File: config.mk
export PLATFORM = asap7
export DESIGN_NAME = fc_par_layer
export DESIGN_NICKNAME = d
export VERILOG_FILES = /design/src/rtl/fc_pkg.sv /design/src/rtl/fc_mac_lane.sv /design/src/rtl/fc_par_layer.sv
export SDC_FILE = /design/constraint.sdc
export NUM_CORES = 2
export LEC_CHECK = 0
export BUFFER_PORTS_ARGS = -buffer_cell BUFx4_ASAP7_75t_R
export CAP_MARGIN = 0
export CELL_PAD_IN_SITES_DETAIL_PLACEMENT = 0
export CELL_PAD_IN_SITES_GLOBAL_PLACEMENT = 1
export CORE_MARGIN = 1
export CORE_UTILIZATION = 30
export CORNER = BC
export CTS_BUF_LIST = BUFx8_ASAP7_75t_R
export DETAILED_ROUTE_END_ITERATION = 7
export PLACE_DENSITY = 0.56
export SLEW_MARGIN = 20
export SYNTH_ARGS = -nofsm -noshare
export SYNTH_HDL_FRONTEND = slang
export SYNTH_SLANG_ARGS = --single-unit
File: constraint.sdc
# times in ps, capacitances in fF
create_clock -name clk -period 730 [get_ports clk]
set_clock_uncertainty 10 [all_clocks]
set_input_delay 36.5 -clock clk [delete_from_list [all_inputs] [get_ports clk]]
set_output_delay 36.5 -clock clk [all_outputs]
set_load 1 [all_outputs]
File: src/rtl/fc_pkg.sv
// Shared types and saturating arithmetic helpers for the parallel fully-connected layer.
package fc_pkg;

  typedef enum logic [2:0] {
    W_LOAD,
    X_LOAD,
    COMPUTE,
    OUT
  } fc_state_t;

  // Counter width for a given depth, never narrower than one bit.
  function automatic int clog2_depth(input int depth);
    return (depth <= 2) ? 1 : $clog2(depth);
  endfunction

  function automatic logic signed [63:0] sat_clamp(input logic signed [63:0] v, input int t);
    logic signed [63:0] hi;
    logic signed [63:0] lo;
    hi = (64'sd1 <<< (t - 1)) - 64'sd1;
    lo = -(64'sd1 <<< (t - 1));
    if (v > hi) return hi;
    if (v < lo) return lo;
    return v;
  endfunction

  function automatic logic signed [63:0] sat_mul(input logic signed [63:0] a,
                                                 input logic signed [63:0] b,
                                                 input int t);
    return sat_clamp(a * b, t);
  endfunction

  function automatic logic signed [63:0] sat_add(input logic signed [63:0] a,
                                                 input logic signed [63:0] b,
                                                 input int t);
    return sat_clamp(a + b, t);
  endfunction

endpackage

File: src/rtl/fc_mac_lane.sv
// One MAC lane: weight bank RAM, registered product, saturating accumulator, optional ReLU.
// With FC_BIAS_EN defined the lane also keeps one bias word per pass.
module fc_mac_lane
  import fc_pkg::*;
#(
  parameter int N    = 6,
  parameter int T    = 16,
  parameter int GRPS = 3,
  parameter int R    = 1,
  parameter int AW   = clog2_depth(GRPS * N)
`ifdef FC_BIAS_EN
  , parameter int GW = clog2_depth(GRPS)
`endif
) (
  input  logic          clk,
  input  logic          reset,
  input  logic          wrEn_i,
  input  logic [AW-1:0] wrAddr_i,
  input  logic [T-1:0]  wrData_i,
`ifdef FC_BIAS_EN
  input  logic          biasWrEn_i,
  input  logic [GW-1:0] biasWrIdx_i,
  input  logic [GW-1:0] biasSel_i,
`endif
  input  logic          rdEn_i,
  input  logic [AW-1:0] rdAddr_i,
  input  logic [T-1:0]  x_i,
  input  logic          accClr_i,
  output logic [T-1:0]  y_o
);

  localparam int DEPTH = GRPS * N;

  logic [T-1:0] mem [DEPTH];
  logic [T-1:0] rdData_q;
  logic [T-1:0] prod_q, prod_d;
  logic [T-1:0] acc_q, acc_d;
  logic [T-1:0] accInit;
  logic         rdValid_q;
  logic         prodValid_q;

`ifdef FC_BIAS_EN
  logic [T-1:0] bias_q [GRPS];

  always_ff @(posedge clk) begin
    if (biasWrEn_i) bias_q[biasWrIdx_i] <= wrData_i;
  end

  assign accInit = bias_q[biasSel_i];
`else
  assign accInit = '0;
`endif

  always_ff @(posedge clk) begin
    if (wrEn_i) mem[wrAddr_i] <= wrData_i;
    if (rdEn_i) rdData_q <= mem[rdAddr_i];
  end

  // x_i arrives registered alongside the RAM read, so it pairs with rdData_q.
  always_comb begin
    prod_d = prod_q;
    acc_d  = acc_q;
    if (rdValid_q) prod_d = T'(sat_mul(64'(signed'(rdData_q)), 64'(signed'(x_i)), T));
    if (accClr_i) acc_d = accInit;
    else if (prodValid_q) acc_d = T'(sat_add(64'(signed'(acc_q)), 64'(signed'(prod_q)), T));
  end

  always_ff @(posedge clk) begin
    if (reset) begin
      rdValid_q   <= 1'b0;
      prodValid_q <= 1'b0;
      prod_q      <= '0;
      acc_q       <= '0;
    end else begin
      rdValid_q   <= rdEn_i;
      prodValid_q <= rdValid_q;
      prod_q      <= prod_d;
      acc_q       <= acc_d;
    end
  end

  assign y_o = ((R != 0) && acc_q[T-1]) ? '0 : acc_q;

endmodule

File: src/rtl/fc_par_layer.sv
// Runtime-programmable fully-connected layer with P parallel MAC lanes and a serial output stream.
// Optional FC_BIAS_EN: M bias words follow the weights and preload each accumulator.
module fc_par_layer
  import fc_pkg::*;
#(
  parameter int M = 6,
  parameter int N = 6,
  parameter int T = 16,
  parameter int P = 2,
  parameter int R = 1
) (
  input  logic         clk,
  input  logic         reset,
  input  logic         w_valid,
  output logic         w_ready,
  input  logic [T-1:0] w_data,
  input  logic         input_valid,
  output logic         input_ready,
  input  logic [T-1:0] input_data,
  output logic         output_valid,
  input  logic         output_ready,
  output logic [T-1:0] output_data
);

  localparam int GRPS = M / P;
  localparam int AW   = clog2_depth(GRPS * N);
  localparam int GW   = clog2_depth(GRPS);
  localparam int LW   = clog2_depth(P);
  localparam int XW   = clog2_depth(N);
  localparam int CW   = clog2_depth(N + 2);

  localparam logic [XW-1:0] COL_LAST  = XW'(N - 1);
  localparam logic [LW-1:0] LANE_LAST = LW'(P - 1);
  localparam logic [GW-1:0] GRP_LAST  = GW'(GRPS - 1);
  localparam logic [CW-1:0] CNT_READS = CW'(N);
  localparam logic [CW-1:0] CNT_LAST  = CW'(N + 1);

  fc_state_t     state_q, state_d;
  logic [XW-1:0] col_q, col_d;
  logic [LW-1:0] lane_q, lane_d;
  logic [GW-1:0] grp_q, grp_d;
  logic [XW-1:0] xIdx_q, xIdx_d;
  logic [CW-1:0] cnt_q, cnt_d;
  logic [GW-1:0] pass_q, pass_d;
  logic [LW-1:0] outLane_q, outLane_d;
  logic          outValid_q, outValid_d;
  logic [T-1:0]  outData_q, outData_d;
  logic [T-1:0]  xBuf_q [N];
  logic [T-1:0]  xCol_q;

  logic [P-1:0]  wrEn;
  logic [AW-1:0] wrAddr;
  logic          rdEn;
  logic [AW-1:0] rdAddr;
  logic          xWrEn;
  logic          accClr;
  logic          rowDone;
  logic [LW-1:0] nextLane;
  logic [T-1:0]  laneY [P];

`ifdef FC_BIAS_EN
  logic          biasPhase_q, biasPhase_d;
  logic [P-1:0]  biasWrEn;
`endif

  assign wrAddr   = AW'(grp_q) * AW'(N) + AW'(col_q);
  assign rdEn     = (state_q == COMPUTE) && (cnt_q < CNT_READS);
  assign rdAddr   = AW'(pass_q) * AW'(N) + AW'(cnt_q[XW-1:0]);
  assign nextLane = outLane_q + LW'(1);

  // Weight words walk column, then lane bank, then row group; bias words reuse lane/group.
  always_comb begin
    state_d     = state_q;
    col_d       = col_q;
    lane_d      = lane_q;
    grp_d       = grp_q;
    xIdx_d      = xIdx_q;
    cnt_d       = cnt_q;
    pass_d      = pass_q;
    outLane_d   = outLane_q;
    outValid_d  = outValid_q;
    outData_d   = outData_q;
    w_ready     = 1'b0;
    input_ready = 1'b0;
    wrEn        = '0;
    xWrEn       = 1'b0;
    accClr      = 1'b0;
    rowDone     = 1'b0;
`ifdef FC_BIAS_EN
    biasPhase_d = biasPhase_q;
    biasWrEn    = '0;
`endif
    case (state_q)
      W_LOAD: begin
        w_ready = 1'b1;
        if (w_valid) begin
`ifdef FC_BIAS_EN
          if (biasPhase_q) biasWrEn[lane_q] = 1'b1;
          else wrEn[lane_q] = 1'b1;
          rowDone = biasPhase_q || (col_q == COL_LAST);
`else
          wrEn[lane_q] = 1'b1;
          rowDone = (col_q == COL_LAST);
`endif
          if (!rowDone) begin
            col_d = col_q + XW'(1);
          end else begin
            col_d = '0;
            if (lane_q != LANE_LAST) begin
              lane_d = lane_q + LW'(1);
            end else begin
              lane_d = '0;
              if (grp_q != GRP_LAST) begin
                grp_d = grp_q + GW'(1);
              end else begin
                grp_d = '0;
`ifdef FC_BIAS_EN
                if (biasPhase_q) begin
                  biasPhase_d = 1'b0;
                  state_d     = X_LOAD;
                end else begin
                  biasPhase_d = 1'b1;
                end
`else
                state_d = X_LOAD;
`endif
              end
            end
          end
        end
      end
      X_LOAD: begin
        input_ready = 1'b1;
        accClr      = 1'b1;
        if (input_valid) begin
          xWrEn = 1'b1;
          if (xIdx_q == COL_LAST) begin
            xIdx_d  = '0;
            cnt_d   = '0;
            state_d = COMPUTE;
          end else begin
            xIdx_d = xIdx_q + XW'(1);
          end
        end
      end
      COMPUTE: begin
        if (cnt_q == CNT_LAST) begin
          cnt_d   = '0;
          state_d = OUT;
        end else begin
          cnt_d = cnt_q + CW'(1);
        end
      end
      OUT: begin
        // The first OUT cycle only loads the output register from the settled accumulators.
        if (!outValid_q) begin
          outValid_d = 1'b1;
          outData_d  = laneY[outLane_q];
        end else if (output_ready) begin
          if (outLane_q == LANE_LAST) begin
            outValid_d = 1'b0;
            outLane_d  = '0;
            if (pass_q == GRP_LAST) begin
              pass_d  = '0;
              state_d = X_LOAD;
            end else begin
              pass_d  = pass_q + GW'(1);
              accClr  = 1'b1;
              state_d = COMPUTE;
            end
          end else begin
            outLane_d = nextLane;
            outData_d = laneY[nextLane];
          end
        end
      end
      default: state_d = W_LOAD;
    endcase
  end

  always_ff @(posedge clk) begin
    if (reset) begin
      state_q    <= W_LOAD;
      col_q      <= '0;
      lane_q     <= '0;
      grp_q      <= '0;
      xIdx_q     <= '0;
      cnt_q      <= '0;
      pass_q     <= '0;
      outLane_q  <= '0;
      outValid_q <= 1'b0;
      outData_q  <= '0;
      xCol_q     <= '0;
    end else begin
      state_q    <= state_d;
      col_q      <= col_d;
      lane_q     <= lane_d;
      grp_q      <= grp_d;
      xIdx_q     <= xIdx_d;
      cnt_q      <= cnt_d;
      pass_q     <= pass_d;
      outLane_q  <= outLane_d;
      outValid_q <= outValid_d;
      outData_q  <= outData_d;
      if (rdEn) xCol_q <= xBuf_q[cnt_q[XW-1:0]];
    end
  end

`ifdef FC_BIAS_EN
  always_ff @(posedge clk) begin
    if (reset) biasPhase_q <= 1'b0;
    else biasPhase_q <= biasPhase_d;
  end
`endif

  always_ff @(posedge clk) begin
    if (xWrEn) xBuf_q[xIdx_q] <= input_data;
  end

  for (genvar g = 0; g < P; g++) begin : g_lane
    fc_mac_lane #(
      .N(N), .T(T), .GRPS(GRPS), .R(R), .AW(AW)
`ifdef FC_BIAS_EN
      , .GW(GW)
`endif
    ) u_lane (
      .clk        (clk),
      .reset      (reset),
      .wrEn_i     (wrEn[g]),
      .wrAddr_i   (wrAddr),
      .wrData_i   (w_data),
`ifdef FC_BIAS_EN
      .biasWrEn_i (biasWrEn[g]),
      .biasWrIdx_i(grp_q),
      .biasSel_i  (pass_d),
`endif
      .rdEn_i     (rdEn),
      .rdAddr_i   (rdAddr),
      .x_i        (xCol_q),
      .accClr_i   (accClr),
      .y_o        (laneY[g])
    );
  end

  assign output_valid = outValid_q;
  assign output_data  = outData_q;

endmodule

---- Word level (Yosys, flattened, before mapping) ----
Memories as Yosys holds them, arrays and structs flattened. A register that Yosys moved wholly into a read port is not among the register bits.
Cells that the tools add are included.
word-level totals
  flip-flop bits (word level) ............. 101
  bits in latches ......................... 0
  memory bits (writable) .................. 672
  ROM bits ................................ 0
  logic and storage cells ................. 178
  memories kept ........................... 3
memory list
  name                  words  bits a word  read ports  clocked after memory_dff  write ports  RTL line            source
  g_lane[0].u_lane.mem  18     16           1           1                         1            fc_mac_lane.sv:34   logic [T-1:0] mem [DEPTH];
  g_lane[1].u_lane.mem  18     16           1           1                         1            fc_mac_lane.sv:34
  xBuf_q                6      16           1           1                         1            fc_par_layer.sv:48  logic [T-1:0] xBuf_q [N];
operators by class
  $add $sub $neg .......................... 11
  multipliers ............................. 4
  div/mod/pow operators ................... 0
  order comparisons ....................... 13
  equality and inequality tests ........... 20
  shift-type cells ........................ 0
  muxes and demuxes ....................... 95
  bitwise operators ....................... 2
  reductions and logical operators ........ 14
operators by type and width
  operator                                                                            count
  16-bit two-way mux                                                                  25
  32-bit by 16-bit greater-than comparator with 1-bit output (second input constant)  2
  32-bit by 16-bit < comparator with 1-bit output (second input constant)             2
  16-bit by 16-bit multiplier with 32-bit output                                      2
  3-bit two-way mux                                                                   15
  1-bit two-way mux                                                                   44
  16-bit by 16-bit adder with 17-bit output                                           2
  17-bit by 16-bit greater-than comparator with 1-bit output (second input constant)  2
  17-bit by 16-bit < comparator with 1-bit output (second input constant)             2
  15-bit two-way mux                                                                  2
  2-bit != test (second input constant)                                               12
  3-bit case mux with 4 select lines                                                  1
  3-bit AND reduction                                                                 4
  5-bit by 3-bit adder with 5-bit output                                              2
  2-bit two-way mux                                                                   5
  10-bit AND reduction                                                                1
  3-bit by 1-bit adder with 3-bit output (second input constant)                      3
  3-bit equality test (second input constant)                                         3
  2-bit by 2-bit multiplier with 4-bit output (second input constant)                 2
  4-bit AND reduction                                                                 2
  3-bit by 2-bit equality test with 1-bit output (second input constant)              2
  3-bit case mux with 2 select lines                                                  1
  2-bit by 1-bit adder with 2-bit output (second input constant)                      2
  2-bit >= comparator (second input constant)                                         2
  other kinds (15)                                                                    19

---- Depth between registers and ports, before layout ----
  word-level depth ........................ 12
  depth in mapped cells ................... 32

---- Hierarchy ----
A second synthesis with hierarchy kept.
second synthesis, totals
  cells, all modules ...................... 7,204
  area total of the unflattened synthesis .. 857.829 um^2
by module, submodules not included
  module                           instances  cells each  area an instance (um^2)  seq. area each (um^2)
  fc_mac_lane at g_lane[1].u_lane  1          3,197       379.197                  98.561
  fc_mac_lane at g_lane[0].u_lane  1          3,196       377.607                  98.561
  fc_par_layer                     1          811         101.025                  42.574

---- Least setup slack after synthesis ----
Ideal clock, no wire load.
  path kind ............................... register -> register
  from .................................... reg xCol_q[5], read port of xBuf_q
  to ...................................... reg g_lane[1].u_lane.prod_q[6]
  data arrival time ....................... 795.9 ps
  setup slack ............................. -82.5 ps
  cell stages (with the launch flop) ...... 32
  buffers on the path ..................... 4
  clock period less this slack ............ 812.5 ps
  path through ............................ DFFHQNx1 -> BUFx2 -> BUFx2 -> BUFx2 -> NOR2x1 -> FAx1 -> INVx1 -> OR2x2 -> AND2x2 -> OA21x2 -> AO221x1 -> AO32x1 -> FAx1 -> INVx1 -> FAx1 -> INVx1 -> FAx1 -> INVx1 -> FAx1 -> XOR2x2 -> AND4x1 -> INVx1 -> OA211x2 -> AO21x1 -> AO221x1 -> OR4x1 -> OR4x1 -> OR5x1 -> OR4x1 -> AND3x2 -> BUFx4f -> AO211x2
on the way
  longest elaborated chain between the ends .. 7
  elaborated cells between the ends (all ways) .. 11
  classes of those cells .................. mul (1); order compare (2); mux (8)
RTL lines
  what                                                RTL line            source
  start: declaration                                  fc_par_layer.sv:49  logic [T-1:0] xCol_q;
  16-bit by 16-bit multiplier with 32-bit output (*)  fc_pkg.sv:29        return sat_clamp(a * b, t);
  32-bit by 16-bit < comparator with 1-bit output     fc_pkg.sv:22        if (v < lo) return lo;
  1-bit two-way mux (2 in a row)                      fc_pkg.sv:22
  1-bit two-way mux                                   fc_mac_lane.sv:63   if (rdValid_q) prod_d = T'(sat_mul(64'(signed'(rdData_q)), 64'(signed'(x_i)), T));
  16-bit two-way mux                                  fc_pkg.sv:23        return v;
  16-bit two-way mux (*)                              fc_pkg.sv:22
  end signal: assignment                              fc_mac_lane.sv:77   prod_q <= prod_d;
  end: declaration                                    fc_mac_lane.sv:36   logic [T-1:0] prod_q, prod_d;
Every way passes the cells marked *; elsewhere a longest branch is shown, timed or not. The select of a mux whose other input is x is not followed.
A chain may end at the register's enable or synchronous reset.

---- Final worst setup path ----
  from .................................... reg g_lane[1].u_lane.rdData_q[11], read port of g_lane[1].u_lane.mem
  to ...................................... reg g_lane[1].u_lane.prod_q[0]
on the way
  longest elaborated chain between the ends .. 7
  elaborated cells between the ends (all ways) .. 11
  classes of those cells .................. mul (1); order compare (2); mux (8)
RTL lines
  what                                                RTL line           source
  start: declaration                                  fc_mac_lane.sv:35  logic [T-1:0] rdData_q;
  16-bit by 16-bit multiplier with 32-bit output (*)  fc_pkg.sv:29
  32-bit by 16-bit < comparator with 1-bit output     fc_pkg.sv:22
  1-bit two-way mux (2 in a row)                      fc_pkg.sv:22
  1-bit two-way mux                                   fc_mac_lane.sv:63
  16-bit two-way mux                                  fc_pkg.sv:23
  16-bit two-way mux (*)                              fc_pkg.sv:22
Marks and branches as above.

==> flow_summary_export.csv <==
group,metric,value,unit
yosys,async_flop_share,0,%
sta,period_share,98.87,%
floorplanning,die_x,55.43,um
cells_and_area,final_common_cell,"INVx1",
place,place_ws,-19.13,ps
worst_setup_path,ff2ff_setup_slack,8,ps
drt,dr_wl_m4,1113,um
worst_setup_path,required,793,ps
grt,grt_pass1_wl,31170,um
sta,min_period,721.8,ps
drt,m2Wirelength,9114,um
floorplanning,start_util,30.15,%
cells_and_area,post-route-util,32.34,%
yosys,synthFlopType,"DFFHQNx1",
sta,hold_viol,0,
place,placedCellCount,7567,
cts,cts_buffers,100,
yosys,ys_seq_elements,819,
pwr,power_per_cell_area,10220,nW/um2
yosys,synthCells,7174,
cells_and_area,nNetsFinal,7842,
grt,grt_pass1_vias,52553,
worst_setup_path,cp_slowest_stage_delay,58,ps
sta,slew_viol_final,0,
drt,wl_m3,10380,um
cells_and_area,stdcell_area,918.8,um2
pwr,swShare,40.18,%
sta,setup_viol,0,
yosys,synth_top_cell_by_area,"DFFHQNx1",
cts,clock-sinks,819,
place,port-buffer-count,54,
cells_and_area,drive_gt1_share,34.21,%
sta,finalWorstSetupSlack,8.213,ps
drt,drt-pass1-iter-count,5,
drt,wl_per_cell,2.612,um
cells_and_area,instances_no_fill,8003,
yosys,ys_seq_area_share,27.88,%
grt,grt_max_degree,110,
cts,clockBufferDepth,3,
worst_setup_path,cp_top_family,"adder cells",
floorplanning,ios,56,
yosys,ys_types,52,
drt,drc,0,
pwr,pwr-share-clk,15.7,%
floorplanning,num_rows,197,
sta,slew-limit-headroom,24.47,%
drt,drtIter0Drc,1184,
cts,cts.reportedPaths.clkPinSlew,12,ps
yosys,synth_top_area_share,27.88,%
place,hpwl,14300,um
sta,worst_hold_slack,15.66,ps
cells_and_area,multiInputGateArea,535.9,um2
min_path,hold_class,"in2reg",
yosys,syn_area,856.5,um2
min_path,hp-start,"reset",
floorplanning,dieArea,3073,um2
outcome,status,"finished, final reports clean",
worst_setup_path,crit_start,"g_lane[1].u_lane.rdData_q[11]$_DFFE_PP_",
pwr,p_sw,3.772,mW
yosys,ys_top_cells_by_area,"DFFHQNx1 28%, FAx1 11%, NOR2x1 9.5%",
cells_and_area,area_delta_synth_final,7.270,%
drt,vias,58198,
worst_setup_path,startpoint_type,"register",
job,cap_violations,0,
sta,rsz0062_at_grt,"true",
floorplanning,core-area,2841,um2
place,placed_area,869.9,um2
cells_and_area,seqCellArea,239.0,um2
sta,timing.fmax,1385,MHz
drt,ant_nets,0,
grt,grt.overflow.total,0,
worst_setup_path,critPathBufInv,9,
worst_setup_path,critical_path_class,"reg2reg",
drt,viasPerCell,7.272,
floorplanning,die_h,55.43,um
cells_and_area,diodes,0,
sta,setup_tns,0,ps
worst_setup_path,end_kind,"register",
pwr,power.total,9.388,mW
sta,tightest_slew,241.7,ps
worst_setup_path,cp_common_cell,"FAx1",
pwr,peakVddDrop,4049,uV
pwr,seq_power_share,23.2,%
pwr,comb_power_share,61.1,%
worst_setup_path,path_max_fanout,9,
grt,grt_use_total,7.991,%
place,place.gp.congestion,0.5763,
pwr,p_int,5.615,mW
worst_setup_path,critical_path.slowest_cell,"FAx1",
cts,clk-insertion-delay-late,86,ps
cts,cts_tree,"done",
yosys,syn_avg_cell_area,0.1194,um2
drt,routed_wl,20910,um
cts,htree_levels,3,
cells_and_area,fillers,13533,
worst_setup_path,worstPathArrival,785,ps
yosys,syn_nets,7681,
worst_setup_path,r2r-start,"g_lane[1].u_lane.rdData_q[11]$_DFFE_PP_",
cts,root_buffer,"BUFx8",
pwr,leakage,698.2,nW
cells_and_area,final_cell_mix,"991 x INVx1, 914 x NOR2x1, 807 x DFFHQNx1, 759 x AO21x1, 470 x FAx1",
yosys,ys_warn_count,1,
flip-flops by register name, summed over array words and instances (netlist names), 2 cells and up:
signal / flops
xCol_q: 16
output_data: 15
g_lane.u_lane.mem: 576
xBuf_q: 96
cnt_q: 3
g_lane.u_lane.prod_q: 32
state_q: 2
g_lane.u_lane.acc_q: 32
g_lane.u_lane.rdData_q: 32
col_q: 3
xIdx_q: 3
pass_q: 2
grp_q: 2
tightest hold or removal path, stage by stage:
cell and delay (ps):
BUFx2 10, BUFx2 11, BUFx2 11, BUFx4 25, AOI21x1 10
cells in the mapped netlist, types with 145 or more instances:
| cell | count |
|---|---|
| XOR2x2 | 145 |
| AO21x1 | 760 |
| NAND2x1 | 402 |
| DFFHQNx1 | 819 |
| XNOR2x2 | 180 |
| OA21x2 | 349 |
| FAx1 | 470 |
| BUFx2 | 527 |
| INVx1 | 961 |
| OA211x2 | 322 |
| OR3x1 | 234 |
| NOR2x1 | 933 |
| AND2x2 | 458 |
timing repair:
item / 4_1_cts / 5_1_grt
hold buffers: 150 / 0
setup endpoints to repair: 18 / 30
setup buffers: 5 / 94
hold endpoints to repair: 696 / 0
cloned: 0 / 3
gates resized for setup: 0 / 36
pin swaps: 6 / 109
cell families after synthesis:
kind of cell               after synthesis  synth area share, %
adders and majority gates              570                12.73
buffers and inverters                 1510                9.743
AOI/OAI and AO/OA                     1605                19.30
other                                    1             0.005107
DFF                                    819                27.88
and+or+nand+nor                       2339                24.15
xor gates and xnor gates               330                6.188
path summary, 6_finish.rpt:
kind                                                                 to  cells past startpoint
worst min register to register    g_lane[1].u_lane.mem[12][5]$_DFFE_PP_                      1
worst min-delay path                              cnt_q[1]$_SDFFE_PP0P_                      5
worst max-delay path            g_lane[1].u_lane.prod_q[0]$_SDFFE_PP0P_                     28
worst max register to register  g_lane[1].u_lane.prod_q[0]$_SDFFE_PP0P_                     28
routing by layer:
metal | up-vias | part of all wire, % | track usage, %
M1 | 22099 | - | -
M2 | 33879 | 44 | 19.88
M3 | 2018 | 50 | 16.60
M4 | 202 | 5.3 | 1.234
M5 | 0 | 1.4 | 0.9693
M6 | 0 | 0 | 0
M7 | - | 0 | 0
layout make-up:
type | count | share of cell area [%]
tap | 593 | 1.882
clock inverter | 53 | 0.4745
timing repair buffer | 606 | 6.339
clock buffer | 124 | 2.361
multi-input combinational | 4845 | 58.33
sequential | 819 | 26.01
tie | 1 | 0.004761
inverter | 962 | 4.597
power by group through the flow:
stage	combinational, mW	sequential, mW	clock, mW
final	5.73	2.18	1.47
after global routing	6.01	2.19	1.56
after CTS	5.57	2.18	1.50
after detailed placement	5.52	2.23	0
after global placement	5.50	2.23	0
after floorplan	4.72	2.19	0
No activity file was read; power rests on OpenSTA's default activity.
